This run uses the IHP SG13G2 PDK with a modified .lib file. The gates' delay, capacitance and power values were changed, so the results differ from those of the original IHP SG13G2. The other PDK files (.lef, .gds, wire RC) are unchanged.

$ cat config.mk
export PLATFORM = ihp-sg13g2
export DESIGN_NAME = request_encoder_16x4
export DESIGN_NICKNAME = d
export VERILOG_FILES = /design/src/rtl/enc_pkg.sv /design/src/rtl/priority_encoder_16x4.sv /design/src/rtl/request_encoder_16x4.sv
export SDC_FILE = /design/constraint.sdc
export NUM_CORES = 1
export LEC_CHECK = 0
export ABC_CLOCK_PERIOD_IN_PS = 2200
export BUFFER_PORTS_ARGS = -buffer_cell sg13g2_buf_4
export CORE_UTILIZATION = 30
export CTS_BUF_LIST = sg13g2_buf_8
export DETAILED_ROUTE_END_ITERATION = 10
export LIB_FILES = /design/modified/sg13g2_stdcell_typ_1p20V_25C.lib
export PLACE_DENSITY_LB_ADDON = 0.3
export REMOVE_ABC_BUFFERS = 1
export SYNTH_ARGS = -nofsm -noshare
export SYNTH_HDL_FRONTEND = slang
export SYNTH_SLANG_ARGS = --single-unit
export TNS_END_PERCENT = 10
$ cat constraint.sdc
create_clock -name clk -period 2.2 [get_ports clk]
set_clock_uncertainty 0.15 [all_clocks]
set_input_delay 0.55 -clock clk [delete_from_list [all_inputs] [get_ports clk]]
set_output_delay 0.55 -clock clk [all_outputs]
set_load 0.01 [all_outputs]
$ cat src/rtl/enc_pkg.sv
// Shared types and widths for the 16-request priority encoder block.
package enc_pkg;

    localparam int REQ_W  = 16;
    localparam int CODE_W = 4;

    typedef enum logic {
        IDLE = 1'b0,
        EMIT = 1'b1
    } state_t;

endpackage

$ cat src/rtl/priority_encoder_16x4.sv
// Combinational priority encoder: index of the lowest (or highest) set bit plus an any-set flag.
module priority_encoder_16x4
    import enc_pkg::*;
#(
    parameter bit LOW_FIRST = 1'b1
) (
    input  logic [REQ_W-1:0]  vec,
    output logic [CODE_W-1:0] index,
    output logic              found
);

    // NOTE: every output gets a default before the scan, so no latch is inferred.
    always_comb begin
        index = '0;
        found = |vec;
        if (LOW_FIRST) begin
            // Later (lower) hits overwrite earlier ones, so the lowest set bit wins.
            for (int i = REQ_W - 1; i >= 0; i--) begin
                if (vec[i]) index = CODE_W'(i);
            end
        end else begin
            for (int i = 0; i < REQ_W; i++) begin
                if (vec[i]) index = CODE_W'(i);
            end
        end
    end

endmodule

$ cat src/rtl/request_encoder_16x4.sv
// Captures a request vector and drains it one index per handshake in priority order.
module request_encoder_16x4
    import enc_pkg::*;
#(
    parameter bit LOW_FIRST = 1'b1
) (
    input  logic              clk,
    input  logic              rst,
    input  logic [REQ_W-1:0]  req,
    input  logic              load,
    input  logic              abort,
    output logic              busy,
    output logic              out_valid,
    input  logic              out_ready,
    output logic [CODE_W-1:0] code,
    output logic              done,
    output logic              none
);

    state_t              state;
    logic [REQ_W-1:0]    pending;
    logic [REQ_W-1:0]    remaining;
    logic [REQ_W-1:0]    enc_in;
    logic [CODE_W-1:0]   next_code;
    logic                next_any;

    // One encoder serves both capture (raw req) and drain (pending minus the reported bit).
    assign remaining = pending & ~(REQ_W'(1) << code);
    assign enc_in    = (state == IDLE) ? req : remaining;

    priority_encoder_16x4 #(
        .LOW_FIRST (LOW_FIRST)
    ) u_prio (
        .vec   (enc_in),
        .index (next_code),
        .found (next_any)
    );

    // NOTE: sequential state uses non-blocking assignments only.
    always_ff @(posedge clk or posedge rst) begin
        if (rst) begin
            state     <= IDLE;
            pending   <= '0;
            code      <= '0;
            out_valid <= 1'b0;
            busy      <= 1'b0;
            done      <= 1'b0;
            none      <= 1'b0;
        end else begin
            done <= 1'b0;
            none <= 1'b0;
            case (state)
                IDLE: begin
                    if (load && !abort) begin
                        if (next_any) begin
                            pending   <= req;
                            code      <= next_code;
                            out_valid <= 1'b1;
                            busy      <= 1'b1;
                            state     <= EMIT;
                        end else begin
                            none <= 1'b1;
                        end
                    end
                end
                EMIT: begin
                    // out_valid is always high here, so out_ready alone marks a handshake.
                    if (abort) begin
                        pending   <= '0;
                        out_valid <= 1'b0;
                        busy      <= 1'b0;
                        state     <= IDLE;
                    end else if (out_ready) begin
                        if (next_any) begin
                            pending <= remaining;
                            code    <= next_code;
                        end else begin
                            pending   <= '0;
                            out_valid <= 1'b0;
                            busy      <= 1'b0;
                            done      <= 1'b1;
                            state     <= IDLE;
                        end
                    end
                end
            endcase
        end
    end

endmodule

$ cat ihp-sg13g2_excerpts/config.mk
# From ihp-sg13g2/config.mk (excerpt)
# A value set with ?= is a default, which the design's own settings replace.
export DONT_USE_CELLS += \
sg13g2_lgcp_1 \
sg13g2_sighold \
sg13g2_slgcp_1 \
sg13g2_dfrbp_2
export IO_PLACER_V ?= Metal2
export IO_PLACER_H ?= Metal3
export CORE_MARGIN ?= 17.5
export PLACE_DENSITY ?= 0.65
export MIN_ROUTING_LAYER    ?= Metal2
export MAX_ROUTING_LAYER    ?= Metal5
$ cat ihp-sg13g2_excerpts/tech.lef
# From ihp-sg13g2/lef/sg13g2_tech.lef (excerpt)
LAYER Metal1
  TYPE ROUTING ;
  DIRECTION HORIZONTAL ;
  PITCH 0.42 ;
  WIDTH 0.16 ;
END Metal1
LAYER Metal2
  TYPE ROUTING ;
  DIRECTION VERTICAL ;
  PITCH 0.48 ;
  WIDTH 0.20 ;
END Metal2
LAYER Metal3
  TYPE ROUTING ;
  DIRECTION HORIZONTAL ;
  PITCH 0.42 ;
  WIDTH 0.20 ;
END Metal3
LAYER Metal4
  TYPE ROUTING ;
  DIRECTION VERTICAL ;
  PITCH 0.48 ;
  WIDTH 0.20 ;
END Metal4
LAYER Metal5
  TYPE ROUTING ;
  DIRECTION HORIZONTAL ;
  PITCH 0.42 ;
  WIDTH 0.20 ;
END Metal5
# From ihp-sg13g2/lef/sg13g2_stdcell.lef (excerpt)
SITE CoreSite
  CLASS CORE ;
  SIZE 0.48 BY 3.78 ;
END CoreSite
$ cat ihp-sg13g2_excerpts/setRC.tcl
# From ihp-sg13g2/setRC.tcl (excerpt)
# kohm/um and pF/um, for estimates until the routed wires are extracted.
set_layer_rc -layer Metal2 -resistance 2.53519E-03 -capacitance 1.69121E-04
set_layer_rc -layer Metal3 -resistance 1.54329E-03 -capacitance 1.82832E-04
set_layer_rc -layer Metal4 -resistance 6.31424E-04 -capacitance 1.66454E-04
set_layer_rc -layer Metal5 -resistance 6.84051E-04 -capacitance 8.57431E-05
set_wire_rc -signal -resistance 2.07259E-03 -capacitance 1.73072E-04
set_wire_rc -clock -resistance 2.48603E-03 -capacitance 1.44812E-04
$ cat ihp-sg13g2_excerpts/modified/cells.lib
/* Modified .lib (not the original IHP SG13G2 values) */
/* An excerpt, not the whole library; the values are the modified ones that the flow read. It holds,
   for a selection of cell families, the type with the most instances after synthesis of the first
   run. It also covers part of the worst setup path after synthesis of the first run. Delay tables
   are given for some arcs of that path, cut to the rows and columns near its slews and loads. Of an
   arc's conditions, only those that set its delay on the path are kept. The other tables are
   samples, cut to their first index points. Everything else is left out. */
/* /design/modified/sg13g2_stdcell_typ_1p20V_25C.lib (modified) */
library (sg13g2_stdcell_typ_1p20V_25C) {
  delay_model : table_lookup;
  capacitive_load_unit (1,pf);
  leakage_power_unit : "1pW";
  time_unit : "1ns";
  voltage_unit : "1V";
  input_threshold_pct_fall : 50;
  input_threshold_pct_rise : 50;
  nom_voltage : 1.2;
  output_threshold_pct_fall : 50;
  output_threshold_pct_rise : 50;
  slew_lower_threshold_pct_fall : 20;
  slew_lower_threshold_pct_rise : 20;
  slew_upper_threshold_pct_fall : 80;
  slew_upper_threshold_pct_rise : 80;
  power_lut_template (POWER_7x7ds1) {
    variable_1 : input_transition_time;
    variable_2 : total_output_net_capacitance;
  }
  lu_table_template (TIMING_DELAY_7x7ds1) {
    variable_1 : input_net_transition;
    variable_2 : total_output_net_capacitance;
  }
  power_lut_template (passive_POWER_7x1ds1) {
    variable_1 : input_transition_time;
  }
  cell (sg13g2_a21oi_1) {
    area : 9.072;
    cell_leakage_power : 226.664;
    pin (Y) {
      direction : "output";
      function : "!((A1*A2)+B1)";
      timing () {
        related_pin : "A2";
        timing_sense : negative_unate;
        timing_type : combinational;
        cell_fall (TIMING_DELAY_7x7ds1) {
          index_1 ("0.0966, 0.174, 0.3294");
          index_2 ("0.001, 0.0234");
          values ( \
            "0.0942828, 0.228258", \
            "0.118893, 0.2703", \
            "0.153122, 0.339634" \
          );
        }
      }
      timing () {
        related_pin : "B1";
        timing_sense : negative_unate;
        timing_type : combinational;
        when : "(A1 * !A2)";
        cell_rise (TIMING_DELAY_7x7ds1) {
          index_1 ("0.0966, 0.174");
          index_2 ("0.001, 0.0234");
          values ( \
            "0.0929165, 0.277055", \
            "0.114482, 0.32074" \
          );
        }
      }
      internal_power () {
        related_pin : "B1";
        rise_power (POWER_7x7ds1) {
          index_1 ("0.0186, 0.0966");
          index_2 ("0.001, 0.0234, 0.039");
          values ( \
            "0.00189611, 0.00227442, 0.00223953", \
            "0.00184585, 0.00206401, 0.00210462" \
          );
        }
      }
    }
    pin (A1) {
      direction : "input";
      capacitance : 0.00358656;
      rise_capacitance : 0.00355324;
      fall_capacitance : 0.00361988;
    }
    pin (A2) {
      direction : "input";
      capacitance : 0.00362889;
      rise_capacitance : 0.00368403;
      fall_capacitance : 0.00357376;
    }
    pin (B1) {
      direction : "input";
      capacitance : 0.00342517;
      rise_capacitance : 0.00350907;
      fall_capacitance : 0.00334127;
    }
  }
  cell (sg13g2_a221oi_1) {
    area : 14.5152;
    pin (Y) {
      direction : "output";
      function : "!((A1*A2)+(B1*B2)+C1)";
      timing () {
        related_pin : "B2";
        timing_sense : negative_unate;
        timing_type : combinational;
        when : "(A1 * !A2 * B1 * !C1)";
        cell_rise (TIMING_DELAY_7x7ds1) {
          index_1 ("0.0186, 0.0966");
          index_2 ("0.001, 0.0234");
          values ( \
            "0.139537, 0.39897", \
            "0.177147, 0.438867" \
          );
        }
      }
      timing () {
        related_pin : "C1";
        timing_sense : negative_unate;
        timing_type : combinational;
        when : "(!A1 * !A2 * B1 * !B2)";
        cell_fall (TIMING_DELAY_7x7ds1) {
          index_1 ("0.0966, 0.174");
          index_2 ("0.001, 0.0234, 0.039");
          values ( \
            "0.0653201, 0.160215, 0.208892", \
            "0.082931, 0.205851, 0.262759" \
          );
        }
      }
    }
    pin (A1) {
      direction : "input";
      capacitance : 0.00353019;
      rise_capacitance : 0.00350009;
      fall_capacitance : 0.0035603;
    }
    pin (A2) {
      direction : "input";
      capacitance : 0.00357294;
      rise_capacitance : 0.0036304;
      fall_capacitance : 0.00351549;
    }
    pin (B1) {
      direction : "input";
      capacitance : 0.00348019;
      rise_capacitance : 0.00347029;
      fall_capacitance : 0.00349009;
    }
    pin (B2) {
      direction : "input";
      capacitance : 0.0035945;
      rise_capacitance : 0.00367145;
      fall_capacitance : 0.00351757;
    }
    pin (C1) {
      direction : "input";
      capacitance : 0.00339852;
      rise_capacitance : 0.00349071;
      fall_capacitance : 0.00330633;
    }
  }
  cell (sg13g2_and2_1) {
    area : 9.072;
    cell_leakage_power : 291.733;
    pin (X) {
      direction : "output";
      function : "(A*B)";
      timing () {
        related_pin : "A";
        timing_sense : positive_unate;
        timing_type : combinational;
        cell_rise (TIMING_DELAY_7x7ds1) {
          index_1 ("0.0186, 0.0966");
          index_2 ("0.001, 0.0234");
          values ( \
            "0.0888387, 0.18101", \
            "0.131973, 0.225448" \
          );
        }
      }
    }
    pin (A) {
      direction : "input";
      capacitance : 0.00264426;
      rise_capacitance : 0.00264614;
      fall_capacitance : 0.00264237;
    }
    pin (B) {
      direction : "input";
      capacitance : 0.00263756;
      rise_capacitance : 0.00269308;
      fall_capacitance : 0.00258205;
    }
  }
  cell (sg13g2_buf_2) {
    area : 9.072;
    cell_leakage_power : 403.03;
    pin (X) {
      direction : "output";
      function : "A";
    }
    pin (A) {
      direction : "input";
      capacitance : 0.00327407;
      rise_capacitance : 0.00332875;
      fall_capacitance : 0.0032194;
    }
  }
  cell (sg13g2_buf_4) {
    area : 14.5152;
    pin (X) {
      direction : "output";
      function : "A";
      timing () {
        related_pin : "A";
        timing_sense : positive_unate;
        timing_type : combinational;
        cell_rise (TIMING_DELAY_7x7ds1) {
          index_1 ("0.0966, 0.174");
          index_2 ("0.001, 0.0936");
          values ( \
            "0.164341, 0.276457", \
            "0.207421, 0.323148" \
          );
        }
      }
    }
    pin (A) {
      direction : "input";
      capacitance : 0.00462769;
      rise_capacitance : 0.004824;
      fall_capacitance : 0.00443139;
    }
  }
  cell (sg13g2_dfrbpq_1) {
    area : 48.9888;
    cell_leakage_power : 867.877;
    pin (Q) {
      direction : "output";
      function : "IQ";
      timing () {
        related_pin : "CLK";
        timing_sense : non_unate;
        timing_type : rising_edge;
        cell_rise (TIMING_DELAY_7x7ds1) {
          index_1 ("0.0186, 0.0966, 0.174");
          index_2 ("0.001, 0.0234");
          values ( \
            "0.171943, 0.243712", \
            "0.213271, 0.285672", \
            "0.241507, 0.313775" \
          );
        }
      }
    }
    pin (CLK) {
      direction : "input";
      capacitance : 0.0034621;
      rise_capacitance : 0.00371169;
      fall_capacitance : 0.00317091;
      internal_power () {
        rise_power (passive_POWER_7x1ds1) {
          index_1 ("0.0186, 0.0966");
          values ( \
            "0.00718042, 0.00692933" \
          );
        }
      }
    }
    pin (D) {
      direction : "input";
      capacitance : 0.00177452;
      rise_capacitance : 0.00176191;
      fall_capacitance : 0.00178715;
    }
    pin (RESET_B) {
      direction : "input";
      capacitance : 0.00635832;
      rise_capacitance : 0.00637074;
      fall_capacitance : 0.00634798;
    }
    ff (IQ,IQN) {
      clear : "RESET_B'";
      clocked_on : "CLK";
      next_state : "D";
    }
  }
  cell (sg13g2_inv_1) {
    area : 5.4432;
    cell_leakage_power : 175.149;
    pin (Y) {
      direction : "output";
      function : "!(A)";
      timing () {
        related_pin : "A";
        timing_sense : negative_unate;
        timing_type : combinational;
        cell_rise (TIMING_DELAY_7x7ds1) {
          index_1 ("0.0186, 0.0966, 0.174");
          index_2 ("0.001, 0.0234");
          values ( \
            "0.0170687, 0.0704644", \
            "0.0330617, 0.105725", \
            "0.0410512, 0.133655" \
          );
        }
      }
    }
    pin (A) {
      direction : "input";
      capacitance : 0.00344094;
      rise_capacitance : 0.00350304;
      fall_capacitance : 0.00337885;
    }
  }
  cell (sg13g2_mux2_1) {
    area : 18.144;
    cell_leakage_power : 371.972;
    pin (X) {
      direction : "output";
      function : "(!S*A0)+(S*A1)";
      timing () {
        related_pin : "A0";
        timing_sense : positive_unate;
        timing_type : combinational;
        cell_rise (TIMING_DELAY_7x7ds1) {
          index_1 ("0.0186, 0.0966, 0.174");
          index_2 ("0.001, 0.0234");
          values ( \
            "0.0715415, 0.135491", \
            "0.103701, 0.167952", \
            "0.125585, 0.190644" \
          );
        }
      }
    }
    pin (A0) {
      direction : "input";
      capacitance : 0.00280836;
      rise_capacitance : 0.00285124;
      fall_capacitance : 0.00276546;
    }
    pin (A1) {
      direction : "input";
      capacitance : 0.00291346;
      rise_capacitance : 0.00295617;
      fall_capacitance : 0.00287074;
    }
    pin (S) {
      direction : "input";
      capacitance : 0.00510081;
      rise_capacitance : 0.00514756;
      fall_capacitance : 0.00505407;
    }
  }
  cell (sg13g2_nand2_1) {
    area : 7.2576;
    cell_leakage_power : 160.866;
    pin (Y) {
      direction : "output";
      function : "!(A*B)";
      timing () {
        related_pin : "A";
        timing_sense : negative_unate;
        timing_type : combinational;
        cell_rise (TIMING_DELAY_7x7ds1) {
          index_1 ("0.0186, 0.0966, 0.174");
          index_2 ("0.001, 0.0234");
          values ( \
            "0.0224908, 0.0859917", \
            "0.0432685, 0.128218", \
            "0.0536375, 0.161675" \
          );
        }
      }
    }
    pin (A) {
      direction : "input";
      capacitance : 0.00285707;
      rise_capacitance : 0.00289836;
      fall_capacitance : 0.00281578;
    }
    pin (B) {
      direction : "input";
      capacitance : 0.00294834;
      rise_capacitance : 0.00306507;
      fall_capacitance : 0.0028316;
    }
  }
  cell (sg13g2_nor2_1) {
    area : 7.2576;
    cell_leakage_power : 174.139;
    pin (Y) {
      direction : "output";
      function : "!(A+B)";
      timing () {
        related_pin : "A";
        timing_sense : negative_unate;
        timing_type : combinational;
        cell_rise (TIMING_DELAY_7x7ds1) {
          index_1 ("0.0186, 0.0966, 0.174");
          index_2 ("0.001, 0.0234");
          values ( \
            "0.0524349, 0.216146", \
            "0.0820133, 0.25505", \
            "0.098085, 0.288995" \
          );
        }
      }
    }
    pin (A) {
      direction : "input";
      capacitance : 0.00258458;
      rise_capacitance : 0.00256035;
      fall_capacitance : 0.0026088;
    }
    pin (B) {
      direction : "input";
      capacitance : 0.0024812;
      rise_capacitance : 0.00254385;
      fall_capacitance : 0.00241854;
    }
  }
  cell (sg13g2_o21ai_1) {
    area : 9.072;
    cell_leakage_power : 201.358;
    pin (Y) {
      direction : "output";
      function : "!((A1+A2)*B1)";
      timing () {
        related_pin : "A1";
        timing_sense : negative_unate;
        timing_type : combinational;
        cell_rise (TIMING_DELAY_7x7ds1) {
          index_1 ("0.0186, 0.0966");
          index_2 ("0.001, 0.0234");
          values ( \
            "0.0568153, 0.190083", \
            "0.0810461, 0.217627" \
          );
        }
      }
      internal_power () {
        related_pin : "B1";
        rise_power (POWER_7x7ds1) {
          index_1 ("0.0186, 0.0966, 0.174");
          index_2 ("0.001, 0.0234, 0.039");
          values ( \
            "0.001519, 0.00197964, 0.0019728", \
            "0.00138144, 0.00176794, 0.00180289", \
            "0.00151444, 0.00163819, 0.00176049" \
          );
        }
      }
    }
    pin (A1) {
      direction : "input";
      capacitance : 0.00445045;
      rise_capacitance : 0.00457272;
      fall_capacitance : 0.00432817;
    }
    pin (A2) {
      direction : "input";
      capacitance : 0.00440959;
      rise_capacitance : 0.00465635;
      fall_capacitance : 0.00416283;
    }
    pin (B1) {
      direction : "input";
      capacitance : 0.00423671;
      rise_capacitance : 0.0043555;
      fall_capacitance : 0.00411792;
    }
  }
  cell (sg13g2_or2_1) {
    area : 9.072;
    cell_leakage_power : 189.577;
    pin (X) {
      direction : "output";
      function : "(A+B)";
    }
    pin (A) {
      direction : "input";
      capacitance : 0.00251812;
      rise_capacitance : 0.00250849;
      fall_capacitance : 0.00252775;
    }
    pin (B) {
      direction : "input";
      capacitance : 0.00234306;
      rise_capacitance : 0.00239594;
      fall_capacitance : 0.00229018;
    }
  }
  cell (sg13g2_or4_1) {
    area : 14.5152;
    pin (X) {
      direction : "output";
      function : "(A+B+C+D)";
      timing () {
        related_pin : "D";
        timing_sense : positive_unate;
        timing_type : combinational;
        cell_fall (TIMING_DELAY_7x7ds1) {
          index_1 ("0.0186, 0.0966, 0.174");
          index_2 ("0.001, 0.0234");
          values ( \
            "0.128052, 0.206969", \
            "0.151584, 0.230823", \
            "0.173399, 0.253001" \
          );
        }
      }
    }
    pin (A) {
      direction : "input";
      capacitance : 0.00263961;
      rise_capacitance : 0.00265304;
      fall_capacitance : 0.00262617;
    }
    pin (B) {
      direction : "input";
      capacitance : 0.00254709;
      rise_capacitance : 0.0025829;
      fall_capacitance : 0.0025113;
    }
    pin (C) {
      direction : "input";
      capacitance : 0.00251368;
      rise_capacitance : 0.00256568;
      fall_capacitance : 0.00246169;
    }
    pin (D) {
      direction : "input";
      capacitance : 0.00242994;
      rise_capacitance : 0.0025363;
      fall_capacitance : 0.00232357;
    }
  }
}
The following results are with the modified .lib, not the original.
[The excerpt's cells in the synthesized netlist of the first run]
Instances and area
  o21ai_1: number 41, area of all instances 372.0 sq um
  nand2_1: number 26, area of all instances 188.7 sq um
  dfrbpq_1: number 24, area of all instances 1175.7 sq um
  a21oi_1: number 24, area of all instances 217.7 sq um
  nor2_1: number 22, area of all instances 159.7 sq um
  inv_1: number 16, area of all instances 87.1 sq um
  mux2_1: number 12, area of all instances 217.7 sq um
  or2_1: number 12, area of all instances 108.9 sq um
  and2_1: number 9, area of all instances 81.6 sq um
  a221oi_1: number 5, area of all instances 72.6 sq um
  buf_2: number 5, area of all instances 45.4 sq um
  buf_4: number 3, area of all instances 43.5 sq um
  or4_1: number 1, area of all instances 14.5 sq um
  types not in the excerpt (11): number 71, area of all instances 743.5 sq um
  total: number 271, area of all instances 3528.6 sq um

[Worst setup path after synthesis of the first run, arc by arc]
Ideal clock, no wire load.
Launch
  kind: input to register
  input arrival: 0.5500 ns
Arc by arc
  nor2_1: timing arc A to Y, edges fall to rise, input slew 0.0000 ns, fanout 2, output load 0.0083 pF, arc delay 0.0983 ns
  a21oi_1: timing arc A2 to Y, edges rise to fall, input slew 0.1057 ns, fanout 1, output load 0.0031 pF, arc delay 0.1097 ns
  a21o_1: timing arc B1 to X, edges fall to fall, input slew 0.0623 ns, fanout 3, output load 0.0067 pF, arc delay 0.1622 ns
  or4_1: timing arc D to X, edges fall to fall, input slew 0.0502 ns, fanout 4, output load 0.0126 pF, arc delay 0.1785 ns
  a221oi_1: timing arc B2 to Y, edges fall to rise, input slew 0.0662 ns, fanout 1, output load 0.0048 pF, arc delay 0.2070 ns
  buf_4: timing arc A to X, edges rise to rise, input slew 0.1707 ns, fanout 10, output load 0.0473 pF, arc delay 0.2633 ns
  a221oi_1: timing arc C1 to Y, edges rise to fall, input slew 0.0993 ns, fanout 1, output load 0.0033 pF, arc delay 0.0759 ns
  a21oi_1: timing arc B1 to Y, edges fall to rise, input slew 0.1308 ns, fanout 1, output load 0.0018 pF, arc delay 0.1090 ns
End of the path
  arrival: 1.7540 ns
  required time: 1.9014 ns
  setup slack: 0.1474 ns

The following results are with the modified .lib, not the original.
==> run_results.csv, run 1 <==
group,metric,value,unit
run_status,outcome,"completed",
cells_and_area,area_growth,22.8,%
cells_and_area,drive_above_1_share,15.1,%
timing,min_period_over_period,94.2,%
routing,drc,0,
clock_network,clock_latency,0.23,ns
global_routing,grt_max_degree,9,
timing,fin_crit,2.07,ns
floorplan,coreArea,11400,sq um
yosys,synth_area,3530,sq um
floorplan,initial_utilization,30.9,%
routing,routed_wl,8940,microns
yosys,synth_seq_area_share,33.3,%
placed_design,gp_congestion,0.494,
global_routing,grt_overflow,0,
timing,rsz0062_at_grt,"false",
yosys,syn-instance-count,271,
pwr,p_per_area,273,nW/um^2
flow_run,maxCapViolCount,0,
placed_design,io_buffers,28,
routing,drt_iter0_markers,93,
floorplan,die_h,143,microns
timing,max_slew.worst_pin.slew,0.376,ns
yosys,syn_avg_cell_area,13.0,sq um
clock_network,cts_buffers,5,
routing,routedWlPerCell,26.5,microns
clock_network,clock_path_buffers,2,
floorplan,ioPinCount,29,
worst_setup_path,ff2ff_setup_slack,0.13,ns
clock_network,cts_max_level,2,
clock_network,cts_sinks,24,
pwr,vdd_drop_max,3140,uV
pwr,p_leak,765,nW
cells_and_area,multi_input_area,2140,sq um
routing,vias_per_cell,6.43,
yosys,synth_cell_type_count,24,
timing,hold_viol,0,
timing,drv_fanout,0,
routing,vias,2167,
routing,antenna_left,0,
placed_design,dpl.hpwl,7260,microns
global_routing,grt_pass1_vias,2241,
global_routing,grt_pass1_wl,13900,microns
routing,firstDrtPassIters,4,
clock_network,clk_pin_slew,0.05,ns
worst_hold_path,min_path_type,"reg2reg",
worst_setup_path,critPathArrivalTime,2.03,ns
global_routing,antenna_found_initial,0,
clock_network,cts_tree,"done",
worst_setup_path,crit_fanout,6,
worst_setup_path,path_class,"in2reg",
timing,report.final.slew_viol_count,0,
routing,wl_metal3,4290,microns
worst_setup_path,start_kind,"input port",
floorplan,die_area,20600,sq um
routing,wl_metal4,254,microns
yosys,synth-seq-cells,24,
cells_and_area,fillers,776,
floorplan,row_count,28,
pwr,total_power,1.18,mW
cells_and_area,seqCellArea,1180,sq um
yosys,synth_warnings,1,
floorplan,tapCellCount,0,
clock_network,clockRootBuffer,"buf_8",
cells_and_area,fin_area,4330,sq um
timing,fmax,482,MHz
timing,relSlewSlack,85.0,%
placed_design,placed_cell_area,4180,sq um
worst_setup_path,worstSetupEndpointType,"register",
cells_and_area,nets,360,
cells_and_area,diodes,0,
floorplan,dieWidth,143,microns
routing,metal2_length,4400,microns
timing,final-setup-viol-count,0,
worst_setup_path,crit_required,2.16,ns
global_routing,grt_use_total,6.09,%
[kinds of logic (layout without fill, tap and decap cells)]
kind of cell | Yosys count | in the layout | share of synthesized area (%)
DFF | 24 | 24 | 33.3
AOI/OAI and AO/OA | 92 | 92 | 26.1
buffers and inverters | 29 | 95 | 6.02
muxes | 12 | 12 | 6.17
and+or+nand+nor | 114 | 114 | 28.4
[path summary, 6_finish.rpt]
check	start	endpoint	cells after the start
worst max-delay path	req[1]	pending[7]$_DFFE_PP0P_	10
worst min register to register	pending[7]$_DFFE_PP0P_	pending[7]$_DFFE_PP0P_	2
min in group asynchronous	rst	pending[10]$_DFFE_PP0P_	2
worst max register to register	code[1]$_DFFE_PP0P_	pending[7]$_DFFE_PP0P_	10
worst min-delay path	pending[7]$_DFFE_PP0P_	pending[7]$_DFFE_PP0P_	2
max in group asynchronous	rst	pending[3]$_DFFE_PP0P_	3
[metrics by stage]
step	hold slack, ns	std cells	worst slack, ns	TNS (ns)	util [%]
2_1_floorplan	0.151	258	-0.242	-1.49	-
3_3_place_gp	0.185	331	-0.0327	-0.177	36.6
3_5_place_dp	0.186	331	-0.0822	-0.413	36.6
4_1_cts	0.201	336	0.0253	0	37.6
5_1_grt	0.222	337	0.00350	0	37.9
6_report	0.200	337	0.127	0	37.9
[layer usage]
metal / track usage (%) / part of all wire [%] / vias up
Metal2: 14.1 / 49 / 1007
Metal3: 10.6 / 48 / 49
Metal1: - / - / 1111
Metal4: 0 / 2.8 / 0
Metal5: 0 / 0 / -
[cell type report]
cell class | instances | share of cell area (%)
repair buffers | 74 | 18.6
multi-input cells | 218 | 49.4
flip-flops and latches | 24 | 27.3
inverters | 16 | 2.01
clock buffers | 5 | 2.72
[where the power goes]
group | switching (mW) | internal [mW]
Clock | 0.132 | 0.106
Combinational | 0.254 | 0.171
Sequential | 0.0729 | 0.445
[placed cells by master, fill, tap and decap left out]
cell | Yosys | routed
a21oi_1 | 24 | 24
dfrbpq_1 | 24 | 20
inv_1 | 16 | 16
nor2_1 | 22 | 22
buf_2 | 5 | 10
nor4_1 | 5 | 5
a22oi_1 | 11 | 11
nand3b_1 | 5 | 5
a221oi_1 | 5 | 5
nand2b_1 | 9 | 9
a21o_1 | 11 | 11
or3_1 | 4 | 4
nand2_1 | 26 | 26
buf_8 | 0 | 7
nor3_1 | 5 | 5
dfrbpq_2 | 0 | 4
and2_1 | 9 | 9
buf_4 | 3 | 30
o21ai_1 | 41 | 41
or2_1 | 12 | 12
nor2b_1 | 6 | 6
buf_1 | 5 | 32
or4_1 | 1 | 1
nand3_1 | 8 | 8
and3_1 | 2 | 2
mux2_1 | 12 | 12
[synth_stat cells]
master	n	area share (%)
a21o_1	11	4.0
a21oi_1	24	6.2
a221oi_1	5	2.1
a22oi_1	11	3.4
and2_1	9	2.3
and3_1	2	0.72
buf_1	5	1.0
buf_2	5	1.3
buf_4	3	1.2
dfrbpq_1	24	33
inv_1	16	2.5
mux2_1	12	6.2
nand2_1	26	5.3
nand2b_1	9	2.3
nand3_1	8	2.1
nand3b_1	5	1.8
nor2_1	22	4.5
nor2b_1	6	1.5
nor3_1	5	1.3
nor4_1	5	1.5
o21ai_1	41	11
or2_1	12	3.1
or3_1	4	1.4
or4_1	1	0.41
[registers in the layout (all words and copies together), names as in the netlist]
| register | count |
|---|---|
| state | 1 |
| done | 1 |
| out_valid | 1 |
| code | 4 |
| pending | 16 |
| none | 1 |
[worst max-delay path: stages]
cell	delay (ns)
buf_4	0.09
nor4_1	0.21
or2_1	0.11
o21ai_1	0.06
or4_1	0.23
a221oi_1	0.26
buf_2	0.28
buf_1	0.16
o21ai_1	0.05
nand2_1	0.04
[repair_timing]
item | in CTS | in global routing
resized for setup | 0 | 10
hold buffers | 0 | 0
setup endpoints to repair | 0 | 18
setup buffers | 0 | 1
Note: power is estimated with default switching activity, not from simulation.
==> inputs of run 2 (changes only) <==
Settings changed: GPL_TIMING_DRIVEN set to 0.
The following results are with the modified .lib, not the original.
==> run_results.csv, run 2 (synthesis results as in run 1) <==
group,metric,value,unit
run_status,outcome,"finished, violations left",
run_status,failed_checks,"negative setup slack",
flow_run,maxCapViolCount,0,
cells_and_area,final_common_cell,"o21ai_1",
routing,routed_wl,9390,microns
global_routing,grt_overflow,0,
placed_design,dpl.hpwl,7060,microns
timing,report.final.slew_viol_count,0,
worst_setup_path,start_kind,"register",
timing,max_slew.worst_pin.slew,0.441,ns
routing,drc,0,
cells_and_area,top_register,"pending",
pwr,vdd_drop_max,4000,uV
timing,rsz0062_at_grt,"true",
global_routing,grt_pass1_vias,2160,
routing,firstDrtPassIters,4,
floorplan,row_count,28,
cells_and_area,top_regs,"pending x16, code x4",
routing,vias,2203,
floorplan,die_h,143,microns
timing,final-setup-viol-count,6,
timing,drv_fanout,0,
worst_setup_path,cpMaxStageDelayCell,"buf_4",
floorplan,initial_utilization,30.9,%
cells_and_area,fin_util,38.6,%
cells_and_area,diodes,0,
clock_network,clockRootBuffer,"buf_8",
routing,drt_iter0_markers,147,
pwr,p_per_area,275,nW/um^2
clock_network,cts_max_level,2,
clock_network,clk_pin_slew,0.05,ns
cells_and_area,largest_register_ffs,16,
cells_and_area,drive_above_1_share,17.8,%
timing,fmax,445,MHz
clock_network,hold_buffers,0,
cells_and_area,final_cell_mix,"o21ai_1 (41), buf_4 (33), nand2_1 (25), buf_1 (25), a21oi_1 (23)",
timing,fin_crit,2.25,ns
placed_design,gp_congestion,0.490,
cells_and_area,area_growth,25.1,%
timing,hold_viol,0,
clock_network,cts_tree,"done",
cells_and_area,nets,355,
cells_and_area,fillers,762,
clock_network,cts_buffers,5,
timing,hold_ws,0.192,ns
worst_setup_path,crit_fanout,8,
clock_network,clock_path_buffers,2,
floorplan,die_area,20600,sq um
global_routing,grt_use_total,6.11,%
worst_hold_path,min_path_type,"reg2reg",
floorplan,tapCellCount,0,
worst_setup_path,crit_chain,"buf_8 -> nand2b_1 -> or3_1 -> a21o_1 -> or4_1 -> a221oi_1 -> buf_4 -> mux2_1",
cells_and_area,instances_no_fill,332,
global_routing,grt_pass1_wl,14000,microns
floorplan,ioPinCount,29,
clock_network,clock_latency,0.23,ns
placed_design,placed_cells,309,
timing,relSlewSlack,82.4,%
global_routing,antenna_found_initial,0,
worst_setup_path,critPathArrivalTime,2.20,ns
pwr,p_leak,764,nW
routing,vias_per_cell,6.64,
floorplan,coreArea,11400,sq um
clock_network,cts_sinks,24,
timing,setup_ws,-0.0464,ns
worst_setup_path,crit_required,2.16,ns
floorplan,dieWidth,143,microns
worst_setup_path,path_class,"reg2reg",
worst_setup_path,worstSetupEndpointType,"register",
timing,min_period_over_period,102,%
placed_design,post-place-ws,-0.877,ns
routing,antenna_left,0,
placed_design,io_buffers,28,
worst_setup_path,critPathMaxStageDelay,0.35,ns
global_routing,grt_max_degree,9,
routing,routedWlPerCell,28.3,microns
## run 2: changes by cell type in the layout (fill, tap and decap cells not counted), sizes merged
cell	before	now
buf	79	74
## run 2: area by class of cell
class                      count  area (sq um)  area share (%)
clock buffer                   5           118            2.67
inverter                      16          87.1            1.97
multi-input combinational    218          2160            49.0
sequential                    24          1180            26.8
timing repair buffer          69           862            19.5
## run 2: final timing paths
path / endpoint / from / slack (ns) / depth (start not counted)
setup / recovery: pending[9]$_DFFE_PP0P_ / code[1]$_DFFE_PP0P_ / -0.05 / 8
hold / removal: pending[7]$_DFFE_PP0P_ / pending[7]$_DFFE_PP0P_ / 0.19 / 2
setup reg to reg: pending[9]$_DFFE_PP0P_ / code[1]$_DFFE_PP0P_ / -0.05 / 8
hold reg to reg: pending[7]$_DFFE_PP0P_ / pending[7]$_DFFE_PP0P_ / 0.19 / 2
max in group asynchronous: pending[12]$_DFFE_PP0P_ / rst / 0.60 / 4
min in group asynchronous: pending[7]$_DFFE_PP0P_ / rst / 0.74 / 3
## run 2: what timing repair did
item / 4_1_cts / 5_1_grt
resized for setup: 30 / 8
setup endpoints to repair: 23 / 19
pin swaps: 3 / 9
cloned: 0 / 0
setup buffers: 6 / 15
## run 2: power breakdown
part	internal (mW)	total (mW)	switching, mW
sequential	0.445	0.507	0.0620
combinational	0.186	0.465	0.278
clock	0.106	0.241	0.135
total	0.737	1.21	0.475
## run 2: worst max-delay path, delay by kind of cell (launching register included)
kind,cells,cell delay [ns]
buf+inv,2,0.50
compound gates,2,0.53
flops,1,0.26
simple gates,3,0.50
mux,1,0.18
## run 2: layer usage
metal   wire length, microns  up-vias  GRT usage (%)
Metal2                  4510     1026           14.4
Metal1                     -     1102              -
Metal4                   484        2         0.0908
Metal3                  4380       73           10.4
Metal5                    21        -              0
## run 2: stage by stage
stage               setup TNS, ns  area, sq um  power [mW]
finish                     -0.232         4410        1.21
global placement            -9.66         3810       0.891
floorplan                   -1.49         3400       0.756
CTS                      -0.00524         4270        1.19
detailed placement         -13.06         3980       0.911
global route                -1.41         4410        1.29
==> inputs of run 3 (changes only) <==
Settings changed: SETUP_SLACK_MARGIN set to 0.5, SKIP_CTS_REPAIR_TIMING set to 1.
The following results are with the modified .lib, not the original.
==> run_results.csv, run 3 (synthesis results as in run 1) <==
group,metric,value,unit
clock_network,cts_sinks,24,
cells_and_area,diodes,0,
floorplan,tapCellCount,0,
global_routing,antenna_found_initial,0,
placed_design,io_buffers,28,
clock_network,clk_pin_slew,0.05,ns
worst_setup_path,worstSetupEndpointType,"register",
clock_network,clockRootBuffer,"buf_8",
run_status,outcome,"finished, violations left",
timing,setup_ws,-0.0960,ns
global_routing,globalRoutemetal2Util,14.2,%
routing,routed_wl,9370,microns
routing,firstDrtPassIters,4,
routing,drc,0,
worst_hold_path,min_path_type,"reg2reg",
clock_network,clock_latency,0.23,ns
routing,drt_iter0_markers,114,
timing,hold_viol,0,
placed_design,placed_cell_area,3980,sq um
worst_setup_path,start_kind,"register",
timing,rsz0062_at_grt,"true",
cells_and_area,largest_register_ffs,16,
routing,routedWlPerCell,27.8,microns
cells_and_area,top_regs,"pending x16, code x4",
cells_and_area,top_register,"pending",
clock_network,cts_max_level,2,
timing,fmax,436,MHz
cells_and_area,nets,360,
floorplan,ioPinCount,29,
worst_setup_path,cpMaxStageDelayCell,"buf_4",
cells_and_area,final_common_cell,"o21ai_1",
floorplan,row_count,28,
floorplan,initial_utilization,30.9,%
global_routing,grt_max_degree,9,
clock_network,cts_tree,"done",
placed_design,post-place-ws,-0.877,ns
floorplan,dieWidth,143,microns
global_routing,grt_use_total,6.05,%
floorplan,coreArea,11400,sq um
pwr,p_leak,762,nW
global_routing,grt_pass1_wl,13900,microns
worst_setup_path,critPathMaxStageDelay,0.36,ns
global_routing,grt_pass1_vias,2137,
routing,vias,2198,
clock_network,cts_buffers,5,
global_routing,grt_overflow,0,
timing,drv_fanout,0,
timing,relSlewSlack,82.3,%
pwr,total_power,1.24,mW
cells_and_area,area_growth,27.4,%
worst_setup_path,crit_fanout,8,
worst_setup_path,crit_required,2.16,ns
timing,min_period_over_period,104,%
floorplan,die_h,143,microns
floorplan,die_area,20600,sq um
run_status,failed_checks,"negative setup slack",
worst_setup_path,critPathArrivalTime,2.26,ns
global_routing,use_metal4,0.0681,%
routing,vias_per_cell,6.52,
cells_and_area,fin_area,4490,sq um
cells_and_area,drive_above_1_share,16.6,%
timing,fin_crit,2.30,ns
global_routing,grtUsagemetal3,10.3,%
flow_run,maxCapViolCount,0,
cells_and_area,final_cell_mix,"o21ai_1 (41), buf_4 (33), buf_1 (28)",
global_routing,grt-busiest-layer,"Metal2",
placed_design,dpl.hpwl,7060,microns
worst_setup_path,crit_chain,"buf_8 -> buf_16 -> nand2b_2 -> or3_1 -> a21o_1 -> or4_1 -> a221oi_1 -> buf_4 -> mux2_1",
timing,report.final.slew_viol_count,0,
worst_setup_path,path_class,"reg2reg",
routing,antenna_left,0,
placed_design,gp_congestion,0.490,
pwr,vdd_drop_max,2990,uV
pwr,p_per_area,276,nW/um^2
timing,max_slew.worst_pin.slew,0.444,ns
timing,final-setup-viol-count,16,
clock_network,clock_path_buffers,2,
timing,fin_setup_tns,-0.782,ns
run 3: changes by cell type in the layout (fill, tap and decap cells not counted), sizes merged:
cell and change:
buf +5
run 3: layout make-up:
cell class	instances	area, sq um
clock buffers	5	118
fillers	754	6940
inverters	16	87.1
multi-input cells	218	2160
flip-flops and latches	24	1180
repair buffers	74	953
run 3: stage by stage:
step / hold WS (ns) / util [%] / instances
floorplan: 0.151 / - / 258
global placement: 0.177 / 33.3 / 286
detailed placement: 0.177 / 34.8 / 309
CTS: 0.192 / 35.8 / 314
global route: 0.212 / 39.3 / 337
finish: 0.193 / 39.3 / 337
run 3: layer usage:
layer   routed length [microns]  up-vias  part of all wire, %
Metal5                       51        -                 0.54
Metal2                     4540     1015                   49
Metal3                     4320       70                   46
Metal4                      446        2                  4.8
Metal1                        -     1111                    -
run 3: power breakdown:
group	internal (mW)	switching, mW
combinational	0.207	0.297
sequential	0.443	0.0512
clock	0.106	0.134
run 3: worst max-delay path: cells and delay by family, from the launching register on:
kind / cells / cell delay (ns)
muxes: 1 / 0.18
buffers and inverters: 3 / 0.61
DFF: 1 / 0.21
AOI/OAI and AO/OA: 2 / 0.53
and+or+nand+nor: 3 / 0.50
run 3: final timing paths:
| path | to | from | slack, ns | cells after the start |
|---|---|---|---|---|
| setup / recovery | pending[9]$_DFFE_PP0P_ | code[1]$_DFFE_PP0P_ | -0.1 | 9 |
| hold / removal | pending[7]$_DFFE_PP0P_ | pending[7]$_DFFE_PP0P_ | 0.19 | 2 |
| setup reg to reg | pending[9]$_DFFE_PP0P_ | code[1]$_DFFE_PP0P_ | -0.1 | 9 |
| hold reg to reg | pending[7]$_DFFE_PP0P_ | pending[7]$_DFFE_PP0P_ | 0.19 | 2 |
| max in group asynchronous | pending[12]$_DFFE_PP0P_ | rst | 0.59 | 4 |
| min in group asynchronous | pending[7]$_DFFE_PP0P_ | rst | 0.74 | 3 |
